File: src/rtl/uart_rx_if.sv
// Receiver-side signal bundle: serial line in, decoded byte and status pulses out.
// dbgState mirrors the receiver FSM state for observation.
interface uart_rx_if #(
   parameter int C_UART_DATA_WIDTH = 8
);
   logic                         rx;
   logic                         UART_valid;
   logic                         UART_err;
   logic [C_UART_DATA_WIDTH-1:0] UART_msg;
   logic [2:0]                   dbgState;

   // Handshake: UART_valid / UART_err are single-cycle strobes with no ready;
   // the consumer must take UART_msg in the cycle UART_valid is high.
   modport master (
      input  rx,
      output UART_valid, UART_err, UART_msg, dbgState
   );

   modport slave (
      output rx,
      input  UART_valid, UART_err, UART_msg, dbgState
   );
endinterface

File: src/rtl/uart_rx.sv
// 8N1 serial receiver: 2-FF synchronizer, mid-bit sampling, framing-error detection.
// A stop bit sampled low parks the FSM in BREAK until the line returns high.
module uart_rx #(
   parameter int C_CLK_FRQ         = 100_000_000,
   parameter int C_UART_RATE       = 115_200,
   parameter int C_UART_DATA_WIDTH = 8
) (
   input  logic       clk,
   input  logic       rstb,
   uart_rx_if.master  uart
);
   localparam int CLKS_PER_BIT = C_CLK_FRQ / C_UART_RATE;
   localparam int HALF_BIT     = CLKS_PER_BIT / 2;
   localparam int CNT_W        = $clog2(CLKS_PER_BIT);
   localparam int IDX_W        = (C_UART_DATA_WIDTH > 1) ? $clog2(C_UART_DATA_WIDTH) : 1;

   localparam logic [CNT_W-1:0] BIT_END  = CNT_W'(CLKS_PER_BIT - 1);
   localparam logic [CNT_W-1:0] HALF_END = CNT_W'(HALF_BIT - 1);
   localparam logic [IDX_W-1:0] IDX_LAST = IDX_W'(C_UART_DATA_WIDTH - 1);

   typedef enum logic [2:0] {
      IDLE  = 3'd0,
      START = 3'd1,
      DATA  = 3'd2,
      STOP  = 3'd3,
      BREAK = 3'd4
   } rxState_t;

   rxState_t                     state, stateNext;
   logic                         rxMeta, rxS;
   logic [CNT_W-1:0]             cnt, cntNext;
   logic [IDX_W-1:0]             idx, idxNext;
   logic [C_UART_DATA_WIDTH-1:0] shiftReg, shiftNext;
   logic [C_UART_DATA_WIDTH-1:0] msgNext;
   logic                         validNext, errNext;

   assign uart.dbgState = state;

   always_ff @(posedge clk) begin
      if (rstb) begin
         rxMeta          <= 1'b1;
         rxS             <= 1'b1;
         state           <= IDLE;
         cnt             <= '0;
         idx             <= '0;
         shiftReg        <= '0;
         uart.UART_valid <= 1'b0;
         uart.UART_err   <= 1'b0;
         uart.UART_msg   <= '0;
      end else begin
         rxMeta          <= uart.rx;
         rxS             <= rxMeta;
         state           <= stateNext;
         cnt             <= cntNext;
         idx             <= idxNext;
         shiftReg        <= shiftNext;
         uart.UART_valid <= validNext;
         uart.UART_err   <= errNext;
         uart.UART_msg   <= msgNext;
      end
   end

   always_comb begin
      stateNext = state;
      cntNext   = cnt;
      idxNext   = idx;
      shiftNext = shiftReg;
      msgNext   = uart.UART_msg;
      validNext = 1'b0;
      errNext   = 1'b0;
      case (state)
         IDLE: begin
            cntNext = '0;
            if (!rxS) stateNext = START;
         end
         START: begin
            // Re-check the line half a bit in so short glitches are dropped.
            if (cnt == HALF_END) begin
               cntNext = '0;
               if (!rxS) begin
                  stateNext = DATA;
                  idxNext   = '0;
               end else begin
                  stateNext = IDLE;
               end
            end else begin
               cntNext = cnt + CNT_W'(1);
            end
         end
         DATA: begin
            if (cnt == BIT_END) begin
               cntNext        = '0;
               shiftNext[idx] = rxS;
               if (idx == IDX_LAST) stateNext = STOP;
               else                 idxNext   = idx + IDX_W'(1);
            end else begin
               cntNext = cnt + CNT_W'(1);
            end
         end
         STOP: begin
            // Leave at mid-stop-bit so a start bit right behind it is caught.
            if (cnt == BIT_END) begin
               cntNext = '0;
               if (rxS) begin
                  msgNext   = shiftReg;
                  validNext = 1'b1;
                  stateNext = IDLE;
               end else begin
                  errNext   = 1'b1;
                  stateNext = BREAK;
               end
            end else begin
               cntNext = cnt + CNT_W'(1);
            end
         end
         BREAK: begin
            cntNext = '0;
            if (rxS) stateNext = IDLE;
         end
         default: begin
            stateNext = IDLE;
            cntNext   = '0;
         end
      endcase
   end
endmodule

File: src/flat_wrapper.sv
// flat-port wrapper written by rule: the top's interface ports become plain ports
module uart_rx_flat 
#(
   parameter int C_CLK_FRQ         = 100_000_000,
   parameter int C_UART_RATE       = 115_200,
   parameter int C_UART_DATA_WIDTH = 8
)
  (clk, rstb, uart_rx, uart_UART_valid, uart_UART_err, uart_UART_msg, uart_dbgState);
  uart_rx_if #(.C_UART_DATA_WIDTH(C_UART_DATA_WIDTH)) uart_i ();
  input  logic clk;
  input  logic rstb;
  input wire logic [$bits(uart_i.rx)-1:0] uart_rx;
  output wire logic [$bits(uart_i.UART_valid)-1:0] uart_UART_valid;
  output wire logic [$bits(uart_i.UART_err)-1:0] uart_UART_err;
  output wire logic [$bits(uart_i.UART_msg)-1:0] uart_UART_msg;
  output wire logic [$bits(uart_i.dbgState)-1:0] uart_dbgState;
  assign uart_i.rx = uart_rx;
  assign uart_UART_valid = uart_i.UART_valid;
  assign uart_UART_err = uart_i.UART_err;
  assign uart_UART_msg = uart_i.UART_msg;
  assign uart_dbgState = uart_i.dbgState;
  uart_rx #(.C_CLK_FRQ(C_CLK_FRQ), .C_UART_RATE(C_UART_RATE), .C_UART_DATA_WIDTH(C_UART_DATA_WIDTH)) u_core (.clk(clk), .rstb(rstb), .uart(uart_i));
endmodule
File: config.mk
export PLATFORM = ihp-sg13g2
export DESIGN_NAME = uart_rx_flat
export DESIGN_NICKNAME = d
export VERILOG_FILES = /design/src/rtl/uart_rx_if.sv /design/src/rtl/uart_rx.sv /design/src/flat_wrapper.sv
export SDC_FILE = /design/constraint.sdc
export NUM_CORES = 1
export LEC_CHECK = 0
export ABC_AREA = 1
export ABC_CLOCK_PERIOD_IN_PS = 1400
export BUFFER_PORTS_ARGS = -buffer_cell sg13g2_buf_2
export CORE_MARGIN = 20
export CORE_UTILIZATION = 32
export DETAILED_ROUTE_END_ITERATION = 10
export PLACE_DENSITY_LB_ADDON = 0.08
export SLEW_MARGIN = 30
export SYNTH_ARGS = -nofsm -noshare
export SYNTH_HDL_FRONTEND = slang
export SYNTH_SLANG_ARGS = --single-unit
File: constraint.sdc
create_clock -name clk -period 1.4 [get_ports clk]
set_input_delay 0.14 -clock clk [delete_from_list [all_inputs] [get_ports clk]]
set_output_delay 0.14 -clock clk [all_outputs]
set_load 0.05 [all_outputs]
# Yosys cells after proc, flatten, opt, wreduce, memory -nomap -nowiden
# Index checks and enable logic that the tools add are counted.
[totals]
regBits = 36
inputBits = 3
output_inout_bits = 13
elab_cells = 61
[classes]
n_addsub = 2
n_lt_le_gt_ge = 2
eq_ne = 15
muxes = 22
bitwise = 2
n_reduce_logical = 9
[op_table]
columns = ["op", "count"]
rows = [
  ["3-bit two-way mux", 11],
  ["10-bit two-way mux", 2],
  ["10-bit one-hot mux with 2 select lines", 1],
  ["3-bit one-hot mux with 5 select lines", 1],
  ["10-bit by 1-bit adder with 10-bit output, second input constant", 1],
  ["10-bit == test, second input constant", 1],
  ["10-bit by 9-bit == test with 1-bit output, second input constant", 1],
  ["2-bit by 1-bit inequality test with 1-bit output, second input constant", 5],
  ["8-bit bitwise mux", 1],
  ["3-bit by 2-bit == test with 1-bit output, second input constant", 2],
  ["3-bit == test, second input constant", 2],
  ["2-bit inequality test, second input constant", 3],
  ["3-bit one-hot mux with 2 select lines", 1],
  ["6-bit AND reduction", 1],
  ["5-bit AND reduction", 1],
  ["3-bit by 4-bit < comparator with 1-bit output, second input constant", 1],
  ["3-bit by 1-bit adder with 3-bit output, second input constant", 1],
  ["1-bit demux with 3-bit select", 1],
  ["3-bit by 1-bit == test with 1-bit output, second input constant", 1],
  ["3-bit by 1-bit greater-or-equal comparator with 1-bit output, second input constant", 1],
  ["3-bit zero test", 1],
  ["1-bit two-way mux", 3],
  ["3-bit AND reduction", 1],
  ["3-bit OR reduction", 1],
  ["other kinds (6)", 7],
]

# Depth between registers and ports, before layout
# Gate-level depths: netlist of run 1.
[logic_depth]
ltp_word = 5
mapped_depth = 10
mapped_depth_nobuf = 10

# Least setup slack after synthesis of run 1
# No wires, ideal clock.
[synth_path]
path_type = "reg-to-reg"
start = "register u_core.state[2] (netlist: u_core.uart.dbgState[2])"
end = "register u_core.state[1] (netlist: u_core.uart.dbgState[1])"
setup_time_ns = 0.120
t_arrival_ns = 1.100
path_slack_ns = 0.180
stages_incl_launch_ff = 10
n_path_buf = 0
path_cell_list = "dfrbpq_1 > nor2_2 > nand2_1 > inv_1 > nand2_1 > nor2b_1 > nand3_1 > nand2_1 > nand2_1 > nor2_1"
[synth_via]
elab_chain_len = 3
[synth_lines]
columns = ["element", "line", "source"]
rows = [
  ["start: declaration", "uart_rx.sv:29", "rxState_t state, stateNext;"],
  ["start signal: assignment", "uart_rx.sv:53", "state <= stateNext;"],
  ["3-bit == test, or another cell as far along", "uart_rx.sv:71", "case (state)"],
  ["2-bit by 1-bit inequality test with 1-bit output (no source line) or 2-bit inequality test (tied branches)", "n/a", ""],
  ["6-bit AND reduction (no source line)", "n/a", ""],
]
# Several ways; a longest one is shown, not always the timed one.
# A chain may end at the register's enable or synchronous reset.

# Worst setup path after layout of run 1
# Same ends and word-level chain as after synthesis.

==> flow_metrics.tcl, run 1 <==
set metrics [dict create \
    status "complete, no violations" \
    rr_worst_depth 9 \
    relSlewSlack_pct 88.9 \
    critPathSlowestCell "dfrbpq_1" \
    hold_depth 2 \
    track_usage_pct 4.17 \
    die-height_microns 142 \
    port_buffers 15 \
    synth.distinct_cells 28 \
    num_antenna_cells 0 \
    rsz0062_at_grt "no" \
    fin_util_pct 39.1 \
    period_share_pct 85.9 \
    grt_pass1_wl_microns 9100 \
    clkTransAtPathRegs_ns 0.05 \
    gp_congestion 0.464 \
    slowest_delay_ns 0.27 \
    insertion_delay_ns 0.23 \
    syn_area_per_cell_sq_um 15.3 \
    num_rows 26 \
    tightest_slew_ns 0.279 \
    vias 1506 \
    dpl.cell_count 275 \
    seqPwrFrac_pct 62.0 \
    grt_pass1_vias 1612 \
    netlist_area_sq_mm 0.00333 \
    min_from "uart_rx" \
    worstSetupStartpointType "flop" \
    end_kind "flop" \
    place_area_sq_mm 0.00374 \
    dr.first_iter.drc_count 77 \
    cts_root_buf "buf_4" \
    yosysSeqAreaShare_pct 52.9 \
    ios 16 \
    area_delta_synth_final_pct 17.4 \
    start_util_pct 33.3 \
    nWellTaps 0 \
    cp_common_cell "nand2_1" \
    whs_endpoint "u_core.rxMeta" \
    skew_ns 0.00747 \
    routed_wl_microns 5530 \
    worstHoldPathType "primary input to flop" \
    clock_sinks 36 \
    drv_fanout 0 \
    ys_seq_elements 36 \
    syn_inst 218 \
    r2r-start "u_core.uart.dbgState[2]" \
    grt_max_degree 9 \
    p_int_uw 1830 \
    period_needed_ns 1.20 \
    ant_nets 0 \
    die_width_microns 142 \
    clkPwrFrac_pct 20.6 \
    fillerInstances 668 \
    path_cells "nor2_2, nand2_1, inv_1, nand2_1, nor2b_2, nand3_1, nand2_1, nand2_1, nor2_1" \
    power_leakage_uw 0.384 \
    ys_warn_count 1 \
    p_sw_uw 580 \
    drc 0 \
    numCtsBuffers 9 \
    p_per_area_mw_per_mm2 616 \
    tns_ns 0 \
    max_freq_mhz 832 \
    r2r_slack_ns 0.20 \
    antenna_found_initial 0 \
    ir_drop_v 0.00576 \
    path_class "flop to flop" \
    cp_data_arrival_time_ns 1.31 \
    slew_violations 0 \
    hpwl_microns 4140 \
    final_cell_mix "36 x dfrbpq_1, 36 x tiehi, 34 x nand2_1" \
    setup_violations 0 \
    gr-total-overflow 0 \
    finalInstanceArea_sq_mm 0.00391 \
    p_comb_share_pct 17.4 \
    nNetsFinal 290 \
    vias_per_cell 5.21 \
    core_sq_mm 0.0100 \
    final_cells 289 \
    layout-drive-gt1-share_pct 13.8 \
    wire_per_inst_microns 19.1 \
    cts.path.max_buffers 2 \
    crit_required_ns 1.51 \
    path_max_fanout 8 \
    switching_share_pct 24.1 \
    hold_viol 0 \
    worst_r2r_endpoint "u_core.uart.dbgState[1]" \
    die-area_sq_mm 0.0202 \
    cap_violations 0 \
    cts_tree "built" \
    drtPass1Iterations 4 \
    cts.htree.levels 3 \
]
registers in the layout, summed over array words and instances, names as in the netlist:
name	flops
u_core.uart.UART_msg	8
u_core.rxS	1
u_core.idx	3
u_core.uart.UART_valid	1
u_core.shiftReg	8
u_core.rxMeta	1
u_core.uart.UART_err	1
u_core.cnt	10
u_core.uart.dbgState	3
worst max-delay path by stage:
stage,start,endpoint,cells past startpoint
final,u_core.uart.dbgState[2],u_core.uart.dbgState[1],9
after global routing,u_core.cnt[1],u_core.cnt[8],6
after CTS,u_core.uart.dbgState[2],u_core.uart.dbgState[1],9
after detailed placement,u_core.uart.dbgState[2],u_core.uart.dbgState[1],9
after global placement,u_core.uart.dbgState[2],u_core.uart.dbgState[1],9
after floorplan,u_core.uart.dbgState[2],u_core.uart.dbgState[1],9
worst max-delay path, delay by kind of cell, from the launching register on:
family	cells	cell delay [ns]
buffers and inverters	1	0.08
flip-flops	1	0.27
AND/OR/NAND/NOR	8	0.73
synthesized netlist by cell type (all sizes together):
cell type,number,area share (%)
dfrbpq,36,53
nand2,35,7.7
nor2,26,6.0
inv,25,4.4
a21oi,24,6.9
nand3,15,4.1
nor3,14,4.5
o21ai,11,3.0
nor2b,8,2.4
nand2b,5,1.4
and2,4,1.1
buf,4,1.8
nand4,3,0.98
xnor2,3,1.3
a21o,1,0.38
and3,1,0.38
nand3b,1,0.38
nor4,1,0.33
tiehi,1,0.22
final cells by class:
cell class	count	area [sq um]	area share (%)
multi-input cells	152	1360	34.8
clock inverters	4	21.8	0.556
repair buffers	27	230	5.89
tie cells	36	261	6.68
clock buffers	9	131	3.34
flip-flops and latches	36	1760	45.1
inverters	25	145	3.71
per-stage QoR:
| stage | total power (uW) | hold WS, ns | setup slack, ns |
|---|---|---|---|
| global placement | 1920 | 0.255 | 0.135 |
| global route | 2540 | 0.0572 | 0.0169 |
| detailed placement | 1920 | 0.257 | 0.131 |
| finish | 2410 | 0.0752 | 0.198 |
| CTS | 2430 | 0.0647 | 0.113 |
| floorplan | 1810 | 0.201 | 0.180 |
timing repair:
action                     in CTS  in global routing
setup buffers                   0                  1
setup endpoints to repair       0                  4
resized for setup               0                  1
hold buffers                    0                  0
power by group through the flow:
stage | clock network (uW) | logic, uW | registers [uW]
global placement | 0 | 414 | 1510
detailed placement | 0 | 413 | 1510
floorplan | 0 | 253 | 1560
finish | 496 | 420 | 1490
CTS | 523 | 414 | 1490
global route | 566 | 480 | 1500
layer usage:
layer	global-route usage [%]	wire, microns
Metal2	9.47	2690
Metal3	7.43	2780
Metal4	0	57
Metal5	0	0
cell families after synthesis:
kind of cell	count (synthesis)	synth area share [%]
buffers and inverters	29	6.15
other	1	0.218
AOI/OAI and AO/OA	36	10.2
xor gates and xnor gates	3	1.31
and+or+nand+nor	113	29.2
DFF	36	52.9
(Power assumes the default switching activity.)
==> inputs of run 2 (changes only) <==
--- a/config.mk
+++ b/config.mk
@@ -7,10 +7,10 @@
 export LEC_CHECK = 0
 export ABC_AREA = 1
 export ABC_CLOCK_PERIOD_IN_PS = 1400
-export BUFFER_PORTS_ARGS = -buffer_cell sg13g2_buf_2
 export CORE_MARGIN = 20
 export CORE_UTILIZATION = 32
 export DETAILED_ROUTE_END_ITERATION = 10
+export DONT_BUFFER_PORTS = 1
 export PLACE_DENSITY_LB_ADDON = 0.08
 export SLEW_MARGIN = 30
 export SYNTH_ARGS = -nofsm -noshare
==> run 2 against run 1 <==
Via count down 3.8%. Cell count is 3.8% lower. Power shrank 0.36%. Clock skew down 0.00079 ns. Count of clock-buffer cells in the layout unchanged. Maximum frequency decreased by 2.5%. Sequential power about the same. Sequential cell count is the same. Wire length decreased by 0.80%. Combinational power decreased by 1%.
==> flow_metrics.tcl, run 2 (synthesis results as in run 1) <==
set metrics [dict create \
    grt_pass1_wl_microns 8870 \
    top_layer "Metal4" \
    drc 0 \
    cts_root_buf "buf_4" \
    start_util_pct 33.3 \
    hold_viol 0 \
    ios 16 \
    tns_ns 0 \
    gr-total-overflow 0 \
    clock_sinks 36 \
    cts.repair.resized 0 \
    die-area_sq_mm 0.0202 \
    routed_wl_microns 5490 \
    setup_violations 0 \
    period_needed_ns 1.23 \
    cts.htree.levels 3 \
    die-height_microns 142 \
    clkTransAtPathRegs_ns 0.05 \
    track_usage_pct 4.12 \
    max_freq_mhz 811 \
    grt_max_degree 12 \
    ir_drop_v 0.00780 \
    gp_congestion 0.466 \
    die_width_microns 142 \
    grt_pass1_vias 1501 \
    hpwl_microns 4070 \
    status "complete, no violations" \
    end_kind "flop" \
    power_leakage_uw 0.393 \
    port_buffers 0 \
    relSlewSlack_pct 89.4 \
    dpl.cell_count 262 \
    path_max_fanout 5 \
    layout-drive-gt1-share_pct 8.99 \
    core_sq_mm 0.0100 \
    area_delta_synth_final_pct 14.5 \
    ant_nets 0 \
    fin_util_pct 38.2 \
    period_share_pct 88.0 \
    wl_metal2_microns 2550 \
    wl_metal3_microns 2860 \
    tightest_slew_ns 0.266 \
    worstSetupStartpointType "flop" \
    routed-wl-metal4_microns 74 \
    nWellTaps 0 \
    final_cells 278 \
    wire_per_inst_microns 19.7 \
    antenna_found_initial 0 \
    crit_required_ns 1.51 \
    worstHoldPathType "primary input to flop" \
    dr.first_iter.drc_count 31 \
    reg.largest.list "u_core.cnt: 10 flops, u_core.shiftReg: 8 flops, u_core.uart.UART_msg: 8 flops" \
    vias_per_cell 5.21 \
    drtPass1Iterations 4 \
    path_class "flop to flop" \
    numCtsBuffers 9 \
    fillerInstances 655 \
    cts_setup_buffers 0 \
    cap_violations 0 \
    vias 1449 \
    skew_ns 0.00668 \
    p_per_area_mw_per_mm2 629 \
    largest_reg_flops 10 \
    num_rows 26 \
    nNetsFinal 279 \
    drv_fanout 0 \
    cp_data_arrival_time_ns 1.35 \
    regMostFlops "u_core.cnt" \
    rsz0062_at_grt "no" \
    insertion_delay_ns 0.23 \
    final_cell_mix "36 x dfrbpq_1, 36 x tiehi, 34 x nand2_1" \
    num_antenna_cells 0 \
    slew_violations 0 \
    cts_tree "built" \
    cts.path.max_buffers 2 \
]
[run 2: changes by cell type in the layout (fill, tap and decap cells not counted), sizes merged]
| cell | change |
|---|---|
| dlygate4sd3 | +2 |
| buf | -13 |
[run 2: cell type report]
type	count	area [sq um]	share of cell area, %
repair buffers	16	138	3.61
multi-input cells	152	1360	35.6
clock inverters	4	21.8	0.570
clock buffers	9	131	3.42
flip-flops and latches	36	1760	46.2
inverters	25	145	3.80
tie cells	36	261	6.84
[run 2: repair_timing]
| item | 4_1_cts | 5_1_grt |
|---|---|---|
| hold buffers | 2 | 0 |
| setup endpoints to repair | 0 | 0 |
| endpoints found under the hold margin | 12 | 0 |
[run 2: per-stage QoR]
step                      worst slack (ns)  area (sq um)  hold slack [ns]  total power, uW
final                                0.167          3820           0.0515             2400
after global routing                0.0279          3820           0.0192             2520
after detailed placement             0.203          3630            0.211             1910
after global placement               0.178          3630            0.212             1920
after CTS                            0.184          3810           0.0348             2420
after floorplan                      0.180          3590            0.201             1810
[run 2: power by group]
group          switching (uW)  internal (uW)
Clock                     253            244
Sequential               37.2           1450
Combinational             289            126
[run 2: path summary, 6_finish.rpt]
| check | from | depth (start not counted) | slack (ns) | to |
|---|---|---|---|---|
| setup reg to reg | u_core.uart.dbgState[1] | 10 | 0.17 | u_core.uart.dbgState[1] |
| hold reg to reg | u_core.rxMeta | 1 | 0.27 | u_core.rxS |
| hold / removal | rstb | 3 | 0.05 | u_core.uart.dbgState[0] |
| setup / recovery | u_core.uart.dbgState[1] | 10 | 0.17 | u_core.uart.dbgState[1] |
[run 2: routing by layer]
layer,track usage [%],vias to the layer above
Metal1,-,818
Metal2,8.81,617
Metal3,7.75,14
Metal4,0,0
Metal5,0,-
[run 2: critical path, stage by stage, from the launching register on]
cell and delay, ns:
dfrbpq_1 0.21, inv_1 0.06, nor2_2 0.06, nand2_1 0.10
inv_1 0.09, nand2_1 0.07, nor2b_1 0.19, nand3_1 0.16
nand2_1 0.06, nand2_1 0.05, nor2_1 0.05
